## config.mk

```make
export PLATFORM = asap7
export DESIGN_NAME = dcache_controller
export DESIGN_NICKNAME = d
export VERILOG_FILES = /design/src/rtl/dcache_controller.sv
export SDC_FILE = /design/constraint.sdc
export NUM_CORES = 1
export LEC_CHECK = 0
export BUFFER_PORTS_ARGS = -buffer_cell BUFx2_ASAP7_75t_R
export CAP_MARGIN = 25
export CORE_AREA = 1 1 40.8 41
export CORNER = TC
export CTS_CLUSTER_SIZE = 20
export DETAILED_ROUTE_END_ITERATION = 8
export DIE_AREA = 0 0 41.8 42
export GPL_TIMING_DRIVEN = 1
export HOLD_SLACK_MARGIN = 8.0
export SLEW_MARGIN = 15
export SYNTH_ARGS = -nofsm -noshare
export SYNTH_HDL_FRONTEND = slang
export SYNTH_SLANG_ARGS = --single-unit
export TNS_END_PERCENT = 100
```

## constraint.sdc

```tcl
# times in ps, capacitances in fF
create_clock -name clk_i -period 1475 [get_ports clk_i]
set_input_delay 295 -clock clk_i [delete_from_list [all_inputs] [get_ports clk_i]]
set_output_delay 295 -clock clk_i [all_outputs]
set_load 3 [all_outputs]
```

## src/rtl/dcache_controller.sv

```systemverilog
// Miss-handling controller for a 2-way, 16-set, 256-bit-line data cache.
// Hits are served combinationally. Misses write back a dirty victim, fetch the line, fill it, then retry.
module dcache_controller (
  input  logic         clk_i,
  input  logic         rst_i,
  input  logic [31:0]  cpu_addr_i,
  input  logic [31:0]  cpu_data_i,
  input  logic         cpu_memread_i,
  input  logic         cpu_memwrite_i,
  output logic [31:0]  cpu_data_o,
  output logic         cpu_stall_o,
  output logic [31:0]  mem_addr_o,
  output logic [255:0] mem_data_o,
  output logic         mem_enable_o,
  output logic         mem_write_o,
  input  logic [255:0] mem_data_i,
  input  logic         mem_ack_i,
  output logic [3:0]   sram_addr_o,
  output logic [24:0]  sram_tag_o,
  output logic [255:0] sram_data_o,
  output logic         sram_enable_o,
  output logic         sram_write_o,
  input  logic [24:0]  sram_tag_i,
  input  logic [255:0] sram_data_i,
  input  logic         sram_hit_i
);

  // Handshake: cpu_memread_i/cpu_memwrite_i form a request that the CPU holds
  // stable until a cycle with cpu_stall_o low, in which the access completes.
  // mem_enable_o is a one-cycle request; mem_ack_i is a one-cycle completion.
  typedef enum logic [2:0] {
    IDLE      = 3'd0,
    MISS      = 3'd1,
    WRITEBACK = 3'd2,
    FETCH     = 3'd3,
    REFILL    = 3'd4
  } state_t;

  state_t       state_q;
  logic [31:0]  wb_addr_q;
  logic [255:0] wb_data_q;
  logic         fetch_req_q;

  logic         req;
  logic         read_only;
  logic [22:0]  cpu_tag;
  logic [3:0]   index;
  logic [2:0]   word_sel;
  logic         victim_dirty;
  logic         lookup_state;
  logic         serve;
  logic         miss_now;
  logic [255:0] merged_line;
  logic         unused_byte_bits;

  assign req          = cpu_memread_i | cpu_memwrite_i;
  assign read_only    = cpu_memread_i & ~cpu_memwrite_i;
  assign cpu_tag      = cpu_addr_i[31:9];
  assign index        = cpu_addr_i[8:5];
  assign word_sel     = cpu_addr_i[4:2];
  assign victim_dirty = sram_tag_i[24] & sram_tag_i[23];
  assign unused_byte_bits = ^cpu_addr_i[1:0];

  // REFILL retries the lookup exactly like IDLE does.
  assign lookup_state = (state_q == IDLE) || (state_q == REFILL);
  assign serve        = lookup_state & req & sram_hit_i;
  assign miss_now     = lookup_state & req & ~sram_hit_i;

  always_comb begin
    merged_line = sram_data_i;
    merged_line[{word_sel, 5'b0} +: 32] = cpu_data_i;
  end

  always_comb begin
    cpu_data_o = 32'h0;
    if (serve && read_only)
      cpu_data_o = sram_data_i[{word_sel, 5'b0} +: 32];
    cpu_stall_o = miss_now || (state_q == MISS) || (state_q == WRITEBACK) ||
                  (state_q == FETCH);
  end

  always_comb begin
    sram_enable_o = req;
    sram_addr_o   = index;
    sram_tag_o    = {2'b00, cpu_tag};
    sram_data_o   = merged_line;
    sram_write_o  = 1'b0;
    if (serve && cpu_memwrite_i) begin
      sram_write_o = 1'b1;
      sram_tag_o   = {2'b11, cpu_tag};
    end else if (state_q == FETCH && mem_ack_i) begin
      sram_write_o = 1'b1;
      sram_data_o  = mem_data_i;
      sram_tag_o   = {2'b10, cpu_tag};
    end
  end

  // In MISS the victim comes straight from the lookup; afterwards the held copy is used.
  always_comb begin
    mem_enable_o = 1'b0;
    mem_write_o  = 1'b0;
    mem_addr_o   = {cpu_tag, index, 5'b0};
    mem_data_o   = wb_data_q;
    case (state_q)
      MISS: begin
        mem_enable_o = 1'b1;
        if (victim_dirty) begin
          mem_write_o = 1'b1;
          mem_addr_o  = {sram_tag_i[22:0], index, 5'b0};
          mem_data_o  = sram_data_i;
        end
      end
      WRITEBACK: mem_addr_o = wb_addr_q;
      FETCH:     mem_enable_o = fetch_req_q;
      default: ;
    endcase
  end

  always_ff @(posedge clk_i or posedge rst_i) begin
    if (rst_i) begin
      state_q     <= IDLE;
      wb_addr_q   <= 32'h0;
      wb_data_q   <= 256'h0;
      fetch_req_q <= 1'b0;
    end else begin
      fetch_req_q <= 1'b0;
      case (state_q)
        IDLE, REFILL: state_q <= miss_now ? MISS : IDLE;
        MISS: begin
          if (victim_dirty) begin
            wb_addr_q <= {sram_tag_i[22:0], index, 5'b0};
            wb_data_q <= sram_data_i;
            state_q   <= WRITEBACK;
          end else begin
            state_q <= FETCH;
          end
        end
        WRITEBACK: begin
          if (mem_ack_i) begin
            fetch_req_q <= 1'b1;
            state_q     <= FETCH;
          end
        end
        FETCH:   if (mem_ack_i) state_q <= REFILL;
        default: state_q <= IDLE;
      endcase
    end
  end

endmodule

```

After elaboration in Yosys (flattened, before gate mapping)
Index checks and enable logic that the tools add are counted.

Flip-flop bits (word level): 287. Word-level logic and storage cells: 55.

$add $sub $neg: 1. Equality and inequality tests: 6. Shift-type cells: 3. Muxes and demuxes: 22. Bitwise logic cells: 8. Reductions and logical operators: 11.

Operator list (number): two-way mux 256 bit (4); bitwise mux 256 bit (1); variable shift 32 x 10 -> 256 bit (first input constant) (1); variable part select 256 x 9 -> 32 bit (1); variable part select 32 x 10 -> 256 bit (1); two-way mux 32 bit (2); case mux 32 bit (2 select lines) (1); two-way mux 25 bit (2); case mux 3 bit (4 select lines) (1); negator 8 -> 10 bit (1); two-way mux 1 bit (8); equality test 3 x 2 -> 1 bit (second input constant) (2); two-way mux 3 bit (2); AND 1 bit (5); logical OR 1 bit (4); != test 2 bit (second input constant) (2); AND reduction 2 bit (2); equality test 3 x 1 -> 1 bit (second input constant) (1); equality test 3 bit (second input constant) (1); logical AND 1 bit (3); zero test 3 bit (1); inverter 1 bit (2); case mux 1 bit (2 select lines) (1); OR reduction 2 bit (1); OR 1 bit (1).

Longest topological paths before layout
Gate-level depths: netlist of the first run.

Depth after elaboration: 7. Depth in mapped cells: 8. Mapped depth without buffers: 5.

Least setup slack after synthesis of the first run
OpenSTA, ideal clock, no wires.

Path type: input-to-output. From: input port cpu_addr_i[4]. To: output port cpu_data_o[11]. Arrival: 479.4 ps. Required time: 1180.0 ps. Setup slack: 700.6 ps. Stages: 7. Buffers on the path: 3. Cell sequence: BUFx6f INVx2 BUFx6f BUFx3 OR4x1 OA211x2 OA211x2.

Cells in the longest elaborated chain, start to end: 2.

RTL lines: start, declared (RTL line 6) `input logic [31:0] cpu_addr_i,`; variable part select 256 x 9 -> 32 bit (RTL line 77) `cpu_data_o = sram_data_i[{word_sel, 5'b0} +: 32];`; two-way mux 32 bit (RTL line 76) `if (serve && read_only)`; end, declared (RTL line 10) `output logic [31:0] cpu_data_o,`.

No other way between the ends.

Final worst setup path of the first run
From: input port cpu_addr_i[4]. To: output port sram_data_o[96].

Cells in the longest elaborated chain, start to end: 5. Elaborated cells on any way between the ends: 6. Classes of those cells: add/sub: 1; shift: 2; mux: 3.

RTL lines: negator 8 -> 10 bit (*) (RTL line 71) `merged_line[{word_sel, 5'b0} +: 32] = cpu_data_i;`; variable part select 32 x 10 -> 256 bit / variable shift 32 x 10 -> 256 bit (equally long branches) (RTL line 71); bitwise mux 256 bit (*) (RTL line 71); two-way mux 256 bit (RTL line 91) `end else if (state_q == FETCH && mem_ack_i) begin`; two-way mux 256 bit (*) (RTL line 88) `if (serve && cpu_memwrite_i) begin`; end, declared (RTL line 20) `output logic [255:0] sram_data_o,`.

Mark *: on every way between the ends. The rest lies on a longest branch, timed or not.

==> metrics.cfg, run 1 <==
[outcome]
outcome=finished clean

[placement]
detailed_place_hpwl_um=19000
dp_cells=4229
pre_cts_ws_ps=369
numPortBuffers=1209
routabilityCongestion=0.662

[timing]
report.final.slew_viol_count=0
post-route-min-period_ps=1121
layout_worst_path_cycle_share_pct=76.0
finalClockSkew_ps=5.07
slew_headroom_pct=14.2
max_freq_mhz=892
rsz0062_at_grt=no
final_critical_path_setup_slack_ps=354
timing_hold_violations_final=0
report.final.setup_viol=0
worstMarginPinSlew_ps=275
fin_setup_tns_ps=0

[clocking]
hold_buffers=0
path_clk_slew_ps=18
clock_sinks=287
clock-root-buffer=BUFx8
ctsResizeCount=0
worstSkewPairLatency_ps=94
clk_path_buf_depth=3
cts_max_level=1
cts_buffers=19
cts_tree=built
post-cts-setup-buffers=0

[critical_path]
criticalPathCategory=in2out
setup_crit_start_kind=primary input
endpoint_kind=primary output
timing.critical_path.required_ps=1180
timing.critical_path.fanout_max=71
worstPathArrival_ps=826

[power]
leak_pwr_nw=321
peakVddDrop_v=0.00122
power-per-cell-area_nw_per_um2=4010

[cells_and_area]
areaGrowthSynthToFinish_pct=30.1
utilization_pct=26.7
antenna-diode-count=0
multi_input_gate_area_sq_um=186
cell_count_final_fillers_out=4265
nets=4493
n_fill_cell=7509
ratio_of_cells_with_drive_above_1_in_the_final_layout_pct=48.6
register_area_sq_um=109

[die]
die_width_um=41.8
design.die.area_sq_um=1760
die_height_um=42
initial_utilization_pct=20.6
row_count=147
core_area_sq_um=1580
boundaryPins=1217

[yosys]
synth-async-reset-ratio_pct=100
netlist_instances=2618
syn-cell-area_sq_um=324
post-synth-top-area-cell=DFFASRHQNx1
synth.most_common_cell=AO21x1
post_synth_num_cell_types=33
synth.top_cell.area_share_pct=33.5
synth_sequential_area_ratio_pct=33.5
postSynthRegisterBits=287
netlist_top_cells_count=776 x AO21x1, 353 x AND2x2, 287 x DFFASRHQNx1, 286 x NOR2x1, 197 x BUFx2
yosysWarningCount=1
postSynth.topFlopCell=DFFASRHQNx1
synth_area_per_cell_sq_um=0.124
synth_area_leaders=DFFASRHQNx1 34%, AO21x1 21%, AND2x2 9.5%

[drt]
drt_first_iter_violations=949
first_pass_iters=4
detail_route.wl_per_cell_um=5.51
remaining_drc_errors=0
route.vias.total=36300
m4_length_um=4160
ant_nets=0
m3RoutedLength_um=9570
finalWirelength_um=23500
routed_m2_length_um=7690
vias_per_cell=8.51

[global_route]
grt_max_degree=153
gr-total-overflow=0
wire_length_of_the_first_global_routing_pass_um=28900
grt_pass1_vias=30000
global_routing_usage_summed_across_all_routing_layers_pct=15.2

[job]
drv.max_cap_violation_count=0

[worst_hold_path]
hold_path.class=reg2reg

[worst paths after layout]
check,start,endpoint,slack [ps],depth (start not counted)
setup / recovery,cpu_addr_i[4],sram_data_o[96],354,8
hold / removal,wb_addr_q[21],wb_addr_q[21],74,2
max in group asynchronous,rst_i,wb_data_q[238],926,4
min in group asynchronous,rst_i,wb_data_q[117],212,2
setup reg to reg,state_q[1],wb_data_q[29],979,6
hold reg to reg,wb_addr_q[21],wb_addr_q[21],74,2
[per-stage QoR]
| stage | hold slack, ps | cell area [sq um] | total power [mW] |
|---|---|---|---|
| 3_3_place_gp | 73.1 | 412 | 1.50 |
| 3_5_place_dp | 72.5 | 413 | 1.51 |
| 5_1_grt | 74.5 | 422 | 1.74 |
| 4_1_cts | 73.4 | 420 | 1.69 |
| 6_report | 73.5 | 422 | 1.69 |
| 2_1_floorplan | 70.8 | 337 | 1.16 |
[layer usage]
layer / GRT usage [%] / share of wire, % / vias to the layer above
M7: 0.586 / 0.46 / -
M6: 0.0841 / 0.14 / 16
M5: 7.10 / 8.3 / 40
M4: 11.6 / 18 / 958
M3: 26.7 / 41 / 3830
M2: 29.9 / 33 / 20100
M1: - / - / 11400
[cells in the final DEF, fill, tap and decap left out, types with 5 or more instances in the layout]
cell type    synthesis  routed
AND4x1              99      99
AO21x1             776     776
OR4x1               43      43
NOR2x1             286     286
TIEHIx1              1     287
INVx1               19      17
BUFx6f              60      12
DFFASRHQNx1        287     287
BUFx3               23      30
AND2x2             353     353
AOI21x1             11      11
BUFx2              197    1211
OA21x2              92      92
BUFx8                0       5
BUFx16f              0      18
OA211x2             56      56
AO221x2             20      20
OR3x1                7       7
BUFx10               0       5
NAND2x1             44      44
AO221x1             35      35
AND3x1              93      93
OAI21x1             11      11
OR2x2               13      13
AO21x2              59      59
TIELOx1              1       5
[critical path, stage by stage]
cell    delay, ps
BUFx4          46
BUFx3          83
INVx3          91
BUFx3          66
AND2x2         84
AO21x1         39
AO21x1         26
BUFx2          29
[cell type report]
| class | instances | share of cell area [%] |
|---|---|---|
| multi-input cells | 2003 | 44.0 |
| flip-flops and latches | 287 | 25.8 |
| repair buffers | 1259 | 22.6 |
| tie cells | 292 | 3.03 |
| well taps | 368 | 2.54 |
| clock buffers | 28 | 1.61 |
| inverters | 24 | 0.352 |
| clock inverters | 4 | 0.0760 |
[sequential cells by signal (all words and copies together), names as in the netlist]
name,cells
wb_data_q,256
wb_addr_q,27
state_q,3
fetch_req_q,1
[where the power goes]
part           internal, mW  switching [mW]
sequential            0.406          0.0592
clock                0.0959          0.0909
combinational         0.451           0.591
[cells by family after synthesis]
| family | share of synthesized area [%] |
|---|---|
| simple gates | 26.2 |
| buf+inv | 9.21 |
| flops | 33.5 |
| other cells | 0.0270 |
| compound gates | 31.1 |
(Power assumes the default switching activity.)
==> run 2: changes to the inputs <==
--- a/config.mk
+++ b/config.mk
@@ -7,11 +7,11 @@
 export LEC_CHECK = 0
 export BUFFER_PORTS_ARGS = -buffer_cell BUFx2_ASAP7_75t_R
 export CAP_MARGIN = 25
-export CORE_AREA = 1 1 40.8 41
+export CORE_AREA = 1 1 40.6 40.8
 export CORNER = TC
 export CTS_CLUSTER_SIZE = 20
 export DETAILED_ROUTE_END_ITERATION = 8
-export DIE_AREA = 0 0 41.8 42
+export DIE_AREA = 0 0 41.6 41.8
 export GPL_TIMING_DRIVEN = 1
 export HOLD_SLACK_MARGIN = 8.0
 export SLEW_MARGIN = 15
==> constraint.sdc (replaced) <==
# times in ps, capacitances in fF
create_clock -name clk_i -period 950 [get_ports clk_i]
set_input_delay 190 -clock clk_i [delete_from_list [all_inputs] [get_ports clk_i]]
set_output_delay 190 -clock clk_i [all_outputs]
set_load 3 [all_outputs]
==> metrics.cfg, run 2 (same netlist as run 1, synthesis figures left out) <==
[outcome]
outcome=finished clean

[power]
net-switching-power_mw=1.17  ; +57%
power.clock.fraction_pct=11.5  ; +0.5 points
internal_power_mw=1.48  ; +56%
seq_power_share_pct=27.3  ; -0.2 points
power.switching_fraction_pct=44.0  ; +0.29 points
power.share.combinational_pct=61.3  ; -0.2 points
total_power_mw=2.65  ; +56%
peakVddDrop_v=0.00174  ; +43%
leak_pwr_nw=320  ; -0.37%
power-per-cell-area_nw_per_um2=6270  ; +56%

[die]
die_width_um=41.6  ; -0.48%
core_area_sq_um=1570  ; -0.54%
row_count=147  ; unchanged
die_height_um=41.8  ; -0.48%
initial_utilization_pct=20.7  ; +0.11 points
design.die.area_sq_um=1740  ; -0.95%
boundaryPins=1217  ; unchanged

[critical_path]
crit_path_frequent_cell=BUFx6f
timing.critical_path.fanout_max=53  ; -25%
worstRegToRegCells=6  ; unchanged
endpoint_kind=primary output
setup_crit_start_kind=primary input
worst_reg2reg_setup_slack_ps=509  ; -470 ps
regToRegStartpoint=state_q[1]
crit-reg2reg-capture=wb_data_q[134]
timing.critical_path.slowest_stage_cell=NAND2x1
worstPathArrival_ps=627  ; -199 ps
timing.critical_path.required_ps=760  ; -420 ps
critPathMaxStageDelay_ps=140  ; +49 ps
cp-startpoint=cpu_addr_i[3]
criticalPathCategory=in2out
crit_path_cell_trace=BUFx6f, BUFx6f, BUFx6f, NAND2x1, AO21x1, AO21x1, BUFx2

[worst_hold_path]
hold_path.class=reg2reg
timing.hold.worst_path_depth=2  ; unchanged
worstHoldEndpoint=wb_addr_q[17]
worstHoldStart=wb_addr_q[17]

[cells_and_area]
layout_top_registers=wb_data_q (256), wb_addr_q (27), state_q (3)
layout.cells.most_common=BUFx2
nets=4496  ; +0.067%
ratio_of_cells_with_drive_above_1_in_the_final_layout_pct=48.6  ; about the same
areaGrowthSynthToFinish_pct=30.2  ; about the same
layout.cell_area.non_filler_sq_um=422  ; about the same
largest_reg_flops=256  ; unchanged
antenna-diode-count=0  ; unchanged
mostFrequentLayoutCells=1,208 x BUFx2, 776 x AO21x1, 353 x AND2x2
top_register=wb_data_q
cell_count_final_fillers_out=4266  ; +0.023%

[placement]
routabilityCongestion=0.687  ; +3.7%
cell_area_reported_after_detailed_placement_sq_um=413  ; -0.11%
dp_cells=4226  ; -0.071%
numPortBuffers=1209  ; unchanged
detailed_place_hpwl_um=19100  ; +0.98%

[drt]
drt_first_iter_violations=1018  ; +7.3%
route.vias.total=36400  ; +0.25%
remaining_drc_errors=0  ; unchanged
detail_route.wl_per_cell_um=5.54  ; +0.51%
ant_nets=0  ; unchanged
routed.top_layer=M7
routed_m2_length_um=7120  ; -7.4%
m3RoutedLength_um=9730  ; +1.7%
finalWirelength_um=23600  ; +0.53%
first_pass_iters=5  ; +1
vias_per_cell=8.53  ; +0.23%
m4_length_um=4750  ; +14%

[job]
drv.max_cap_violation_count=0  ; unchanged

[clocking]
ctsResizeCount=0  ; unchanged
cts_tree=built
worstSkewPairLatency_ps=94  ; about the same
path_clk_slew_ps=18  ; about the same
clock-root-buffer=BUFx8
post-cts-setup-buffers=0  ; unchanged
clock_sinks=287  ; unchanged
hold_buffers=0  ; unchanged
cts_buffers=20  ; +1
clk_path_buf_depth=3  ; unchanged
cts_max_level=1  ; unchanged

[global_route]
wire_length_of_the_first_global_routing_pass_um=29000  ; +0.16%
global_routing_usage_summed_across_all_routing_layers_pct=15.5  ; +0.28 points
grt_max_degree=132  ; -14%
grt_pass1_vias=30100  ; +0.28%
gr-total-overflow=0  ; unchanged

[timing]
layout_worst_path_cycle_share_pct=86.0
rsz0062_at_grt=no
worstMarginPinSlew_ps=313  ; +38.5 ps
max_freq_mhz=1220
finalClockSkew_ps=5.51  ; +0.438 ps
worst_hold_slack_ps=73.6  ; +0.0426 ps
timing_hold_violations_final=0  ; unchanged
fin_setup_tns_ps=0  ; unchanged
report.final.slew_viol_count=0  ; unchanged
report.final.setup_viol=0  ; unchanged
slew_headroom_pct=2.12  ; -12 points
post-route-min-period_ps=817

## run 2: cell types whose count changed in the layout (fill, tap and decap cells not counted)
cell          before   now
BUFx2           1211  1208
INVx4              1     2
BUFx3             30    25
INVx5              2     0
CKINVDCx5p33       0     1
INVx3              4     2
BUFx24             4     1
INVx6              0     1
BUFx6f            12    24
CKINVDCx8          0     1
BUFx10             5     4
INVx8              1     2
## run 2: area by class of cell
class                   instances  area, sq um
well taps                     368         10.7
flip-flops and latches        287          109
inverters                      24         1.53
tie cells                     292         12.8
clock buffers                  26         7.00
multi-input cells            2003          186
fillers                      7539         1150
clock inverters                 5        0.919
repair buffers               1261         94.9
## run 2: worst max path at each step
stage          cells after the start  slack (ps)         endpoint
2_1_floorplan                      1         371      fetch_req_q
3_3_place_gp                       7         170  sram_data_o[65]
3_5_place_dp                       7         166  sram_data_o[65]
4_1_cts                            7         165  sram_data_o[65]
5_1_grt                            7         141  sram_data_o[65]
6_report                           7         133  sram_data_o[67]
## run 2: routing by layer
metal,global-route usage (%),up-vias
M4,13.5,964
M1,-,11400
M6,0.0429,20
M5,7.13,48
M3,27.3,4056
M2,29.0,19900
M7,0.533,-
## run 2: metrics by stage
stage	util [%]	worst slack (ps)
2_1_floorplan	-	371
3_3_place_gp	26.3	170
3_5_place_dp	26.3	166
4_1_cts	26.8	165
5_1_grt	26.9	141
6_report	26.9	133
## run 2: power by group through the flow
| stage | clock network (mW) | logic (mW) | registers, mW |
|---|---|---|---|
| after global routing | 0.318 | 1.67 | 0.730 |
| after floorplan | 0 | 1.07 | 0.721 |
| final | 0.303 | 1.62 | 0.722 |
| after detailed placement | 0 | 1.61 | 0.730 |
| after global placement | 0 | 1.61 | 0.728 |
| after CTS | 0.305 | 1.62 | 0.722 |
## run 2: worst max-delay path, delay by kind of cell
family,cells,cell delay (ps)
simple gates,1,140
compound gates,2,67
buf+inv,4,145
